$ cat config.mk
export PLATFORM = asap7
export DESIGN_NAME = vh_result_unpacker
export DESIGN_NICKNAME = d
export VERILOG_FILES = /design/src/rtl/vh_result_unpacker.sv
export SDC_FILE = /design/constraint.sdc
export NUM_CORES = 1
export LEC_CHECK = 0
export ABC_AREA = 1
export BUFFER_PORTS_ARGS = -buffer_cell BUFx2_ASAP7_75t_R
export CORE_MARGIN = 0.75
export CORE_UTILIZATION = 52
export CORNER = TC
export DETAILED_ROUTE_END_ITERATION = 7
export PLACE_DENSITY = 0.76
export SETUP_SLACK_MARGIN = 30.0
export SLEW_MARGIN = 5
export SYNTH_ARGS = -nofsm -noshare
export SYNTH_HDL_FRONTEND = slang
export SYNTH_SLANG_ARGS = --single-unit
$ cat constraint.sdc
# times in ps, capacitances in fF
create_clock -name clk -period 474 [get_ports clk]
set_clock_uncertainty 20 [all_clocks]
set_input_delay 94.8 -clock clk [delete_from_list [all_inputs] [get_ports clk]]
set_output_delay 94.8 -clock clk [all_outputs]
set_load 0.5 [all_outputs]
$ cat src/rtl/vh_result_unpacker.sv
// Reader side of the vloghammer result bus: captures a 90-bit packed result vector,
// streams its 18 extended fields over valid/ready and keeps a rotating XOR signature.
module vh_result_unpacker #(
    parameter int unsigned OUT_W    = 8,
    parameter logic [15:0] SIG_SEED = 16'hACE1
) (
    input  logic             clk,
    input  logic             rst_n,
    input  logic             in_valid,
    input  logic [89:0]      in_y,
    output logic             in_ready,
    output logic             out_valid,
    input  logic             out_ready,
    output logic [4:0]       out_idx,
    output logic [OUT_W-1:0] out_data,
    output logic             out_last,
    output logic             sig_valid,
    output logic [15:0]      sig_o,
    output logic [15:0]      vec_cnt
);

    typedef enum logic {
        IDLE,
        STREAM
    } state_e;

    localparam logic [4:0] LAST_IDX = 5'd17;

    state_e      state_q, state_d;
    logic [89:0] hold_q, hold_d;
    logic [4:0]  idx_q, idx_d;
    logic [15:0] sig_q, sig_d;
    logic [15:0] sig_o_q, sig_o_d;
    logic        sig_valid_q, sig_valid_d;
    logic [15:0] vec_cnt_q, vec_cnt_d;

    logic [1:0]       grp_sel;
    logic [2:0]       fld_sel;
    logic [29:0]      grp;
    logic [OUT_W-1:0] field;
    logic             beat_acc;
    logic             capture;
    logic [15:0]      sig_next;

    // Field index k = 6g + s: pick the 30-bit group g, then the sub-field s inside it.
    always_comb begin
        if (idx_q < 5'd6) begin
            grp_sel = 2'd0;
            fld_sel = idx_q[2:0];
        end else if (idx_q < 5'd12) begin
            grp_sel = 2'd1;
            fld_sel = 3'(idx_q - 5'd6);
        end else begin
            grp_sel = 2'd2;
            fld_sel = 3'(idx_q - 5'd12);
        end

        case (grp_sel)
            2'd0:    grp = hold_q[89:60];
            2'd1:    grp = hold_q[59:30];
            default: grp = hold_q[29:0];
        endcase

        case (fld_sel)
            3'd0:    field = OUT_W'(grp[29:26]);
            3'd1:    field = OUT_W'(grp[25:21]);
            3'd2:    field = OUT_W'(grp[20:15]);
            3'd3:    field = OUT_W'($signed(grp[14:11]));
            3'd4:    field = OUT_W'($signed(grp[10:6]));
            3'd5:    field = OUT_W'($signed(grp[5:0]));
            default: field = '0;
        endcase
    end

    // State register
    always_ff @(posedge clk) begin
        if (!rst_n) begin
            state_q <= IDLE;
        end else begin
            state_q <= state_d;
        end
    end

    // Next-state logic
    always_comb begin
        state_d = state_q;
        case (state_q)
            IDLE: begin
                if (in_valid) begin
                    state_d = STREAM;
                end
            end
            STREAM: begin
                if (beat_acc && out_last && !capture) begin
                    state_d = IDLE;
                end
            end
            default: state_d = IDLE;
        endcase
    end

    // Output logic
    always_comb begin
        out_valid = (state_q == STREAM);
        out_last  = out_valid && (idx_q == LAST_IDX);
        out_idx   = idx_q;
        out_data  = out_valid ? field : '0;
        beat_acc  = out_valid && out_ready;
        in_ready  = (state_q == IDLE) || (out_last && out_ready);
        capture   = in_valid && in_ready;
        sig_valid = sig_valid_q;
        sig_o     = sig_o_q;
        vec_cnt   = vec_cnt_q;
    end

    // A capture on the last-beat accept overrides the idx/sig updates of that beat,
    // while the completed signature still lands in sig_o.
    always_comb begin
        hold_d      = hold_q;
        idx_d       = idx_q;
        sig_d       = sig_q;
        sig_o_d     = sig_o_q;
        sig_valid_d = 1'b0;
        vec_cnt_d   = vec_cnt_q;
        sig_next    = {sig_q[14:0], sig_q[15]} ^ 16'(out_data);

        if (beat_acc) begin
            sig_d = sig_next;
            if (out_last) begin
                idx_d       = '0;
                sig_o_d     = sig_next;
                sig_valid_d = 1'b1;
                vec_cnt_d   = vec_cnt_q + 16'd1;
            end else begin
                idx_d = idx_q + 5'd1;
            end
        end

        if (capture) begin
            hold_d = in_y;
            idx_d  = '0;
            sig_d  = SIG_SEED;
        end
    end

    always_ff @(posedge clk) begin
        if (!rst_n) begin
            hold_q      <= '0;
            idx_q       <= '0;
            sig_q       <= '0;
            sig_o_q     <= '0;
            sig_valid_q <= 1'b0;
            vec_cnt_q   <= '0;
        end else begin
            hold_q      <= hold_d;
            idx_q       <= idx_d;
            sig_q       <= sig_d;
            sig_o_q     <= sig_o_d;
            sig_valid_q <= sig_valid_d;
            vec_cnt_q   <= vec_cnt_d;
        end
    end

endmodule

* Word-level counts from Yosys, hierarchy flattened
Cells that the tools add are included.
** Cells by class
- Add/subtract/negate cells :: 4
- Multipliers :: 0
- Divide/modulo/power cells :: 0
- $lt $le $gt $ge :: 2
- Equality and inequality tests :: 7
- Shifts and indexed selects :: 0
- Mux-type cells :: 14
- Bitwise operators :: 3
- Reductions and logical operators :: 14
** Operators with widths (count)
- one-hot mux 30 bit (2 select lines) :: 1
- one-hot mux 8 bit (6 select lines) :: 1
- 2-to-1 mux 16 bit :: 2
- adder 16 x 1 -> 16 bit, second input constant :: 1
- bitwise XOR 16 x 8 -> 16 bit :: 1
- 2-to-1 mux 8 bit :: 1
- == test 3 x 2 -> 1 bit, second input constant :: 2
- == test 3 bit, second input constant :: 2
- logical AND 1 bit :: 6
- 2-to-1 mux 3 bit :: 2
- subtractor 3 bit, second input constant :: 2
- adder 5 x 1 -> 5 bit, second input constant :: 1
- == test 5 bit, second input constant :: 1
- < comparator 5 x 3 -> 1 bit, second input constant :: 1
- < comparator 5 x 4 -> 1 bit, second input constant :: 1
- 2-to-1 mux 5 bit :: 1
- 2-to-1 mux 2 bit :: 2
- AND reduction 2 bit :: 2
- == test 3 x 1 -> 1 bit, second input constant :: 1
- logical NOT 3 bit :: 1
- 2-to-1 mux 1 bit :: 3
- == test 2 x 1 -> 1 bit, second input constant :: 1
- logical NOT 2 bit :: 1
- NOT 1 bit :: 2
- other kinds (5) :: 5
** Storage, ports and cells
- Register bits after elaboration :: 145
- Latch bits :: 0
- RAM bits :: 0
- Bits in read-only memories :: 0
- Input port bits :: 94
- Output and inout port bits :: 49
- Memories kept :: 0

* Depth between registers and ports, before layout
Gate-level depths: netlist of the first run.
- Word-level depth :: 10
- Gate-level depth with buffers :: 15

* Least setup slack after synthesis of the first run
Ideal clock, no wire load.
- Path type :: register to output
- From :: register idx_q[1], in the netlist out_idx[1]
- To :: output port out_data[7]
- Arrival time :: 304.8 ps
- Required time :: 359.2 ps
- Path slack :: 54.4 ps
- Stages on the path, launching flop included :: 12
- Path buffers :: 2
- Path through :: DFFHQNx1 > BUFx6f > NOR2x2 > NOR2x2 > NOR2x1 > AOI21x1 > NOR2x2 > INVx3 > NOR2x2 > NOR2x1 > AOI21x1 > BUFx2
** On the way
- Word-level cells in the longest chain between the ends :: 7
- Elaborated cells between the ends (all ways) :: 19
- Classes of those cells :: add/sub (2); order compare (2); eq/ne (6); mux (7); reduce/logical (2)
** Ends and longest elaborated chain
- from (decl) :: line 31 : logic [4:0] idx_q, idx_d;
- from (signal assigned) :: line 156 : idx_q <= idx_d;
- < comparator 5 x 4 -> 1 bit :: line 50 : end else if (idx_q < 5'd12) begin
- 2-to-1 mux 2 bit :: line 50
- 2-to-1 mux 2 bit :: line 47 : if (idx_q < 5'd6) begin
- == test 2 x 1 -> 1 bit or logical NOT 2 bit (tied branches) :: line 58 : case (grp_sel)
- one-hot mux 30 bit (2 select lines) :: line 58
- one-hot mux 8 bit (6 select lines) * :: line 64 : case (fld_sel)
- 2-to-1 mux 8 bit * :: line 107 : out_data = out_valid ? field : '0;
- to (decl) :: line 15 : output logic [OUT_W-1:0] out_data,
Every way passes the cells marked *; elsewhere a longest branch is shown, timed or not.

* Worst setup path in the final report of the first run
- From :: register idx_q[2], in the netlist out_idx[2]
- To :: output port out_data[3]
Same word-level chain as after synthesis.

==> results.yml, run 1 <==
status:
  status: "finished with violations"
  violations: "setup timing"
worst_setup_path:
  r2r-start: "out_idx[3]"
  worst-r2r-cell-count: 10
  worstSetupStartpointType: "flop"
  path_max_fanout: 22
  crit_family: "compound AO/OA/AOI/OAI gates"
  cp.required_ps: 359
  cp_slowest_cell: "DFFHQNx2"
  criticalPathCategory: "flop to output pin"
  timing.rr.end: "sig_o[6]"
  worst-path-buf-inv: 3
  rrSetupSlack_ps: 48
  max_stage_delay_ps: 78
  arrival_ps: 402
  end_kind: "output pin"
  worstPathCellList: "OAI21x1, BUFx12, AOI21x1, AOI22x1, NOR2x2, AOI21x1, NAND2x1, OAI21x1, INVx1, BUFx3"
place:
  io_buffers: 142
  place_hpwl_um: 1510
  gp_congestion: 0.573
cts:
  htree_levels: 4
  worstSkewPairLatency_ps: 85
  numCtsBuffers: 17
  cts_max_path_buffers: 2
  clk_pin_slew_worst_paths_ps: 16
  cts_tree: "built"
  clock_sinks: 145
  cts_hold_buf: 0
  root_buffer: "BUFx4"
synthesis:
  synth_top_area_frac: 0.395
  yosysSeqAreaShare: 0.395
  synth.largest_area_cell: "DFFHQNx1"
  syn_area_sq_um: 107
  synth_area_leaders: "DFFHQNx1 (40%), NAND2x1 (11%), OA211x2 (8.1%)"
  synth.distinct_cells: 30
  synth_area_per_cell_sq_um: 0.128
  synth_nets: 933
  syn_inst: 839
  ys_warn_count: 1
  synth-seq-cells: 145
min_path:
  hold_path_end: "out_valid"
  min-delay-start: "in_valid"
  hold_depth: 2
  holdCritPathClass: "input port to flop"
global_routing:
  grt_pass1_wl_um: 3440
  grt_usage: 0.107
  grt_pass1_vias: 7097
  gr-total-overflow: 0
  grt_max_degree: 116
finish:
  antenna_cells: 0
  final_layout_size_suffix_gt1_frac: 0.407
  fillers: 1035
  layout.nets: 1076
  syn2layout_area_growth_pct: 19.8
drt:
  wl_per_cell_um: 1.97
  drc: 0
  firstDrtPassIters: 3
  drt_wl_total_um: 2160
  ant_nets: 0
  vias: 7622
  drt_iter0_markers: 154
  avgViaCountPerCell: 6.94
power_and_ir_drop:
  leakagePower_nw: 125
  power_w: 0.000919
  power.density_mw_per_mm2: 7170
  ir_worst_vdd_mv: 3.17
timing:
  grt_setup_unrepaired: "yes"
  max-slew-margin-rel: 0.0307
  slew_viol_final: 0
  tns_ps: -301
  min_period_ps: 517
  period_share: 1.09
  fmax_mhz: 1930
  setup_viol: 8
  setup_ws_ps: -42.9
  worst_pin_slew_ps: 310
  finalHoldViolations: 0
die:
  num_rows: 52
  die_area_sq_um: 251
  io_pins: 143
  die_w_um: 15.8
  die_h_um: 15.8
  initial_core_util: 0.533
  core_area_sq_um: 201
job:
  drv_cap: 0
-- worst reg2reg max path: cells and delay by family, from the launching register on --
kind / cells / stage delay, ps
buf+inv: 6 / 238
compound gates: 1 / 15
flops: 1 / 69
simple gates: 3 / 75
-- cells in the mapped netlist (all sizes together) --
master  number
OR3          3
XNOR2        3
NOR3         4
AO22         2
OAI21       21
NAND3        3
AOI21       64
OA211       74
AND5         1
AND2        14
INV         93
OA21        58
BUF         63
AOI22       16
AND4         3
AO32         4
NOR2        56
OAI22        2
DFFHQN     145
XOR2         8
NAND2      138
AND3        20
AO21        44
-- state kept, by name, indices dropped and copies added (netlist names) --
name and count:
sig_q 16, hold_q 90, sig_valid 1, out_valid 1, vec_cnt 16, sig_o 16, out_idx 5
-- power breakdown --
group / switching, W / total, W / internal (W)
clock network: 0.000158 / 0.000407 / 0.000249
registers: 0.0000163 / 0.000404 / 0.000387
logic: 0.0000519 / 0.000108 / 0.0000560
-- cells in the final DEF, fill, tap and decap left out, types with 2 or more instances in the layout --
cell,n
AND4x1,3
AND3x1,19
BUFx10,16
BUFx2,135
OAI22x1,2
XNOR2x2,3
AND2x2,12
INVx1,86
AND2x4,2
AO32x1,4
NOR3x1,4
BUFx4f,2
AOI22x1,16
INVx6,4
INVx3,4
BUFx24,4
NAND2x1,133
NAND2x2,5
INVx5,2
NOR2x1,48
AOI21x1,64
BUFx6f,10
NOR2x2,8
XOR2x2,8
DFFHQNx2,5
OR3x1,3
OA21x2,58
AO22x1,2
OA211x2,74
AO21x1,43
INVx2,5
BUFx12f,3
BUFx3,37
BUFx4,2
OAI21x1,21
DFFHQNx1,140
NAND3x2,2
-- cell families (layout without fill, tap and decap cells) --
logic type | count (synthesis) | count (layout) | synth area share
simple gates | 242 | 242 | 0.208
buf+inv | 156 | 312 | 0.0845
flops | 145 | 145 | 0.395
compound gates | 285 | 285 | 0.296
xor+xnor | 11 | 11 | 0.0165
-- routing by layer --
metal | track usage | routed length [um] | vias up
M7 | 0 | 0 | -
M6 | 0 | 0 | 0
M5 | 0.0301 | 72 | 0
M4 | 0.0303 | 175 | 80
M3 | 0.208 | 1030 | 374
M2 | 0.257 | 887 | 4086
M1 | - | - | 3082
-- what timing repair did --
action	4_1_cts	5_1_grt
cloned	3	0
pin swaps	17	2
gates resized for setup	39	4
setup endpoints to repair	9	9
setup buffers	25	5
-- stage by stage --
| step | cell area [sq um] | setup WS (ps) | hold slack, ps | utilization | instances |
|---|---|---|---|---|---|
| finish | 128 | -42.9 | 19.2 | 0.638 | 1099 |
| detailed placement | 117 | 11.6 | 46.2 | 0.582 | 1034 |
| global placement | 117 | 17.4 | 46.0 | 0.582 | 1034 |
| CTS | 128 | -35.6 | 16.7 | 0.635 | 1094 |
| floorplan | 107 | 54.4 | 44.4 | - | 839 |
| global route | 128 | -53.8 | 14.5 | 0.638 | 1099 |
-- final cells by class --
cell class / instances / area [sq um] / share of cell area
inverters: 93 / 4.20 / 0.0328
repair buffers: 187 / 15.7 / 0.122
well taps: 104 / 3.03 / 0.0237
clock inverters: 9 / 1.14 / 0.00887
multi-input cells: 538 / 56.5 / 0.440
clock buffers: 23 / 5.31 / 0.0414
flip-flops and latches: 145 / 42.4 / 0.330
-- worst max-delay path by stage --
stage	slack [ps]	cells past startpoint	endpoint	start
2_1_floorplan	54	11	out_data[7]	out_idx[1]
3_3_place_gp	17	10	out_data[6]	out_idx[1]
3_5_place_dp	12	10	out_data[7]	out_idx[1]
4_1_cts	-36	8	out_data[7]	out_idx[2]
5_1_grt	-54	12	out_data[0]	out_idx[4]
6_report	-43	10	out_data[3]	out_idx[2]
No activity file was read; power rests on OpenSTA's default activity.
==> run 2, diff against run 1 <==
--- a/constraint.sdc
+++ b/constraint.sdc
@@ -5,2 +5,2 @@
 set_output_delay 94.8 -clock clk [all_outputs]
-set_load 0.5 [all_outputs]
+set_load 1 [all_outputs]
==> run 2 against run 1 <==
  * The flow still finishes with violations (setup timing)
  * Flip-flop and latch count is the same
  * Setup slack gained 3.9 ps
  * Core utilization fell by 0.36 points
  * Count of clock-buffer cells in the layout is 1 higher
  * Non-clock buffer count grew 4
  * Hold slack got worse by 1.2 ps
  * First-iteration DRC count up 1.3%
  * Final cell count rose by 0.36%
  * Clock power decreased by 9.3%
  * Sequential power about the same
  * Critical path type unchanged
  * Highest routed layer unchanged
==> results.yml, run 2 (synthesized netlist as in run 1, its figures left out) <==
timing:
  period_share: 1.08
  setup_ws_ps: -39.0
  worst_pin_slew_ps: 238
  hold_ws_ps: 18.0
  min_period_ps: 513
  setup_viol: 8
  max-slew-margin-rel: 0.257
  tns_ps: -290
  finalHoldViolations: 0
  slew_viol_final: 0
  grt_setup_unrepaired: "yes"
  fmax_mhz: 1950
drt:
  drt_iter0_markers: 156
  wl_per_cell_um: 1.95
  ant_nets: 0
  drt_wl_total_um: 2150
  avgViaCountPerCell: 6.98
  firstDrtPassIters: 3
  drc: 0
  vias: 7694
cts:
  cts_tree: "built"
  worstSkewPairLatency_ps: 85
  cts_hold_buf: 0
  numCtsBuffers: 17
  root_buffer: "BUFx4"
  htree_levels: 4
  clock_sinks: 145
  cts_max_path_buffers: 2
  clk_pin_slew_worst_paths_ps: 16
place:
  place_ws_ps: 10.5
  gp_congestion: 0.567
  place_hpwl_um: 1490
  io_buffers: 142
  postPlaceCellArea_sq_um: 117
global_routing:
  grt_usage: 0.107
  grt_pass1_wl_um: 3410
  grt_max_degree: 116
  gr-total-overflow: 0
  grt_pass1_vias: 7203
finish:
  largest_register: "hold_q"
  fin_area_sq_um: 127
  syn2layout_area_growth_pct: 19.1
  final_layout_size_suffix_gt1_frac: 0.407
  largest_reg_flops: 90
  mostFrequentLayoutCell: "DFFHQNx1"
  fillers: 1056
  final_cell_mix: "DFFHQNx1 (140), BUFx2 (137), NAND2x1 (134), INVx1 (86), OA211x2 (74)"
  antenna_cells: 0
  layout.nets: 1080
worst_setup_path:
  arrival_ps: 398
  end_kind: "output pin"
  rrSetupSlack_ps: 55
  cp.required_ps: 359
  path_max_fanout: 15
  worst-r2r-cell-count: 9
  criticalPathCategory: "flop to output pin"
  worstSetupStartpointType: "flop"
  r2r-start: "out_idx[3]"
  timing.rr.end: "sig_o[5]"
min_path:
  min-delay-start: "in_valid"
  holdCritPathClass: "input port to flop"
  hold_depth: 2
  hold_path_end: "out_valid"
power_and_ir_drop:
  leakagePower_nw: 124
  intPower_w: 0.000661
  switching_power_w: 0.000219
  pwr-share-seq: 0.459
  power.density_mw_per_mm2: 6910
  p_clk_frac: 0.419
  ir_worst_vdd_mv: 2.73
  p_comb_frac: 0.123
  switching_share: 0.249
job:
  drv_cap: 0
die:
  core_area_sq_um: 201
  die_w_um: 15.8
  num_rows: 52
  die_area_sq_um: 251
  initial_core_util: 0.533
  die_h_um: 15.8
  io_pins: 143
status:
  violations: "setup timing"
  status: "finished with violations"
run 2: final cells by class:
cell class	count	area, sq um	area share
Timing Repair Buffer	191	16.0	0.125
Multi-Input combinational cell	538	56.3	0.442
Inverter	93	4.20	0.0329
Sequential cell	145	42.4	0.332
Clock buffer	24	4.78	0.0375
Clock inverter	8	0.773	0.00606
Tap cell	104	3.03	0.0238
run 2: power groups by stage:
stage               logic [W]  clock network [W]  registers (W)
finish               0.000108           0.000369       0.000404
global route         0.000113           0.000381       0.000405
CTS                  0.000107           0.000370       0.000404
detailed placement   0.000104                  0       0.000415
global placement     0.000104                  0       0.000415
floorplan           0.0000851                  0       0.000412
run 2: worst max-delay path: stages (launching register included):
cell      delay, ps
DFFHQNx2         79
NOR2x2           21
NOR2x2           22
INVx2            17
BUFx10           28
NAND2x1          16
AOI22x1          23
NOR2x2           21
AOI21x1          17
NAND2x1          13
OAI21x1          20
INVx1            11
BUFx3            18
run 2: worst max path at each step:
stage,from,to,slack [ps],cells past startpoint
floorplan,out_idx[1],out_data[7],51,11
global placement,out_idx[1],out_data[6],16,10
detailed placement,out_idx[1],out_data[7],11,10
CTS,out_idx[2],out_data[2],-40,10
global route,out_idx[2],out_data[3],-55,12
finish,out_idx[2],out_data[3],-39,12
run 2: layer usage:
metal  share of wire  wire length [um]  up-vias  GRT usage
M1                 -                 -     3090          -
M2              0.41               871     4102      0.256
M3              0.47              1020      424      0.205
M4             0.088               189       78     0.0295
M5             0.034                72        0     0.0307
M6                 0                 0        0          0
M7                 0                 0        -          0
run 2: per-stage QoR:
step                      power, W  utilization  instances
final                     0.000881        0.634       1103
after detailed placement  0.000520        0.582       1034
after CTS                 0.000882        0.631       1098
after global routing      0.000899        0.634       1103
after global placement    0.000520        0.582       1034
after floorplan           0.000497            -        839
run 2: repair_timing:
action | in CTS | in global routing
setup buffers | 28 | 4
resized for setup | 38 | 4
setup endpoints to repair | 9 | 9
gates cloned | 4 | 1
pin swaps | 23 | 10
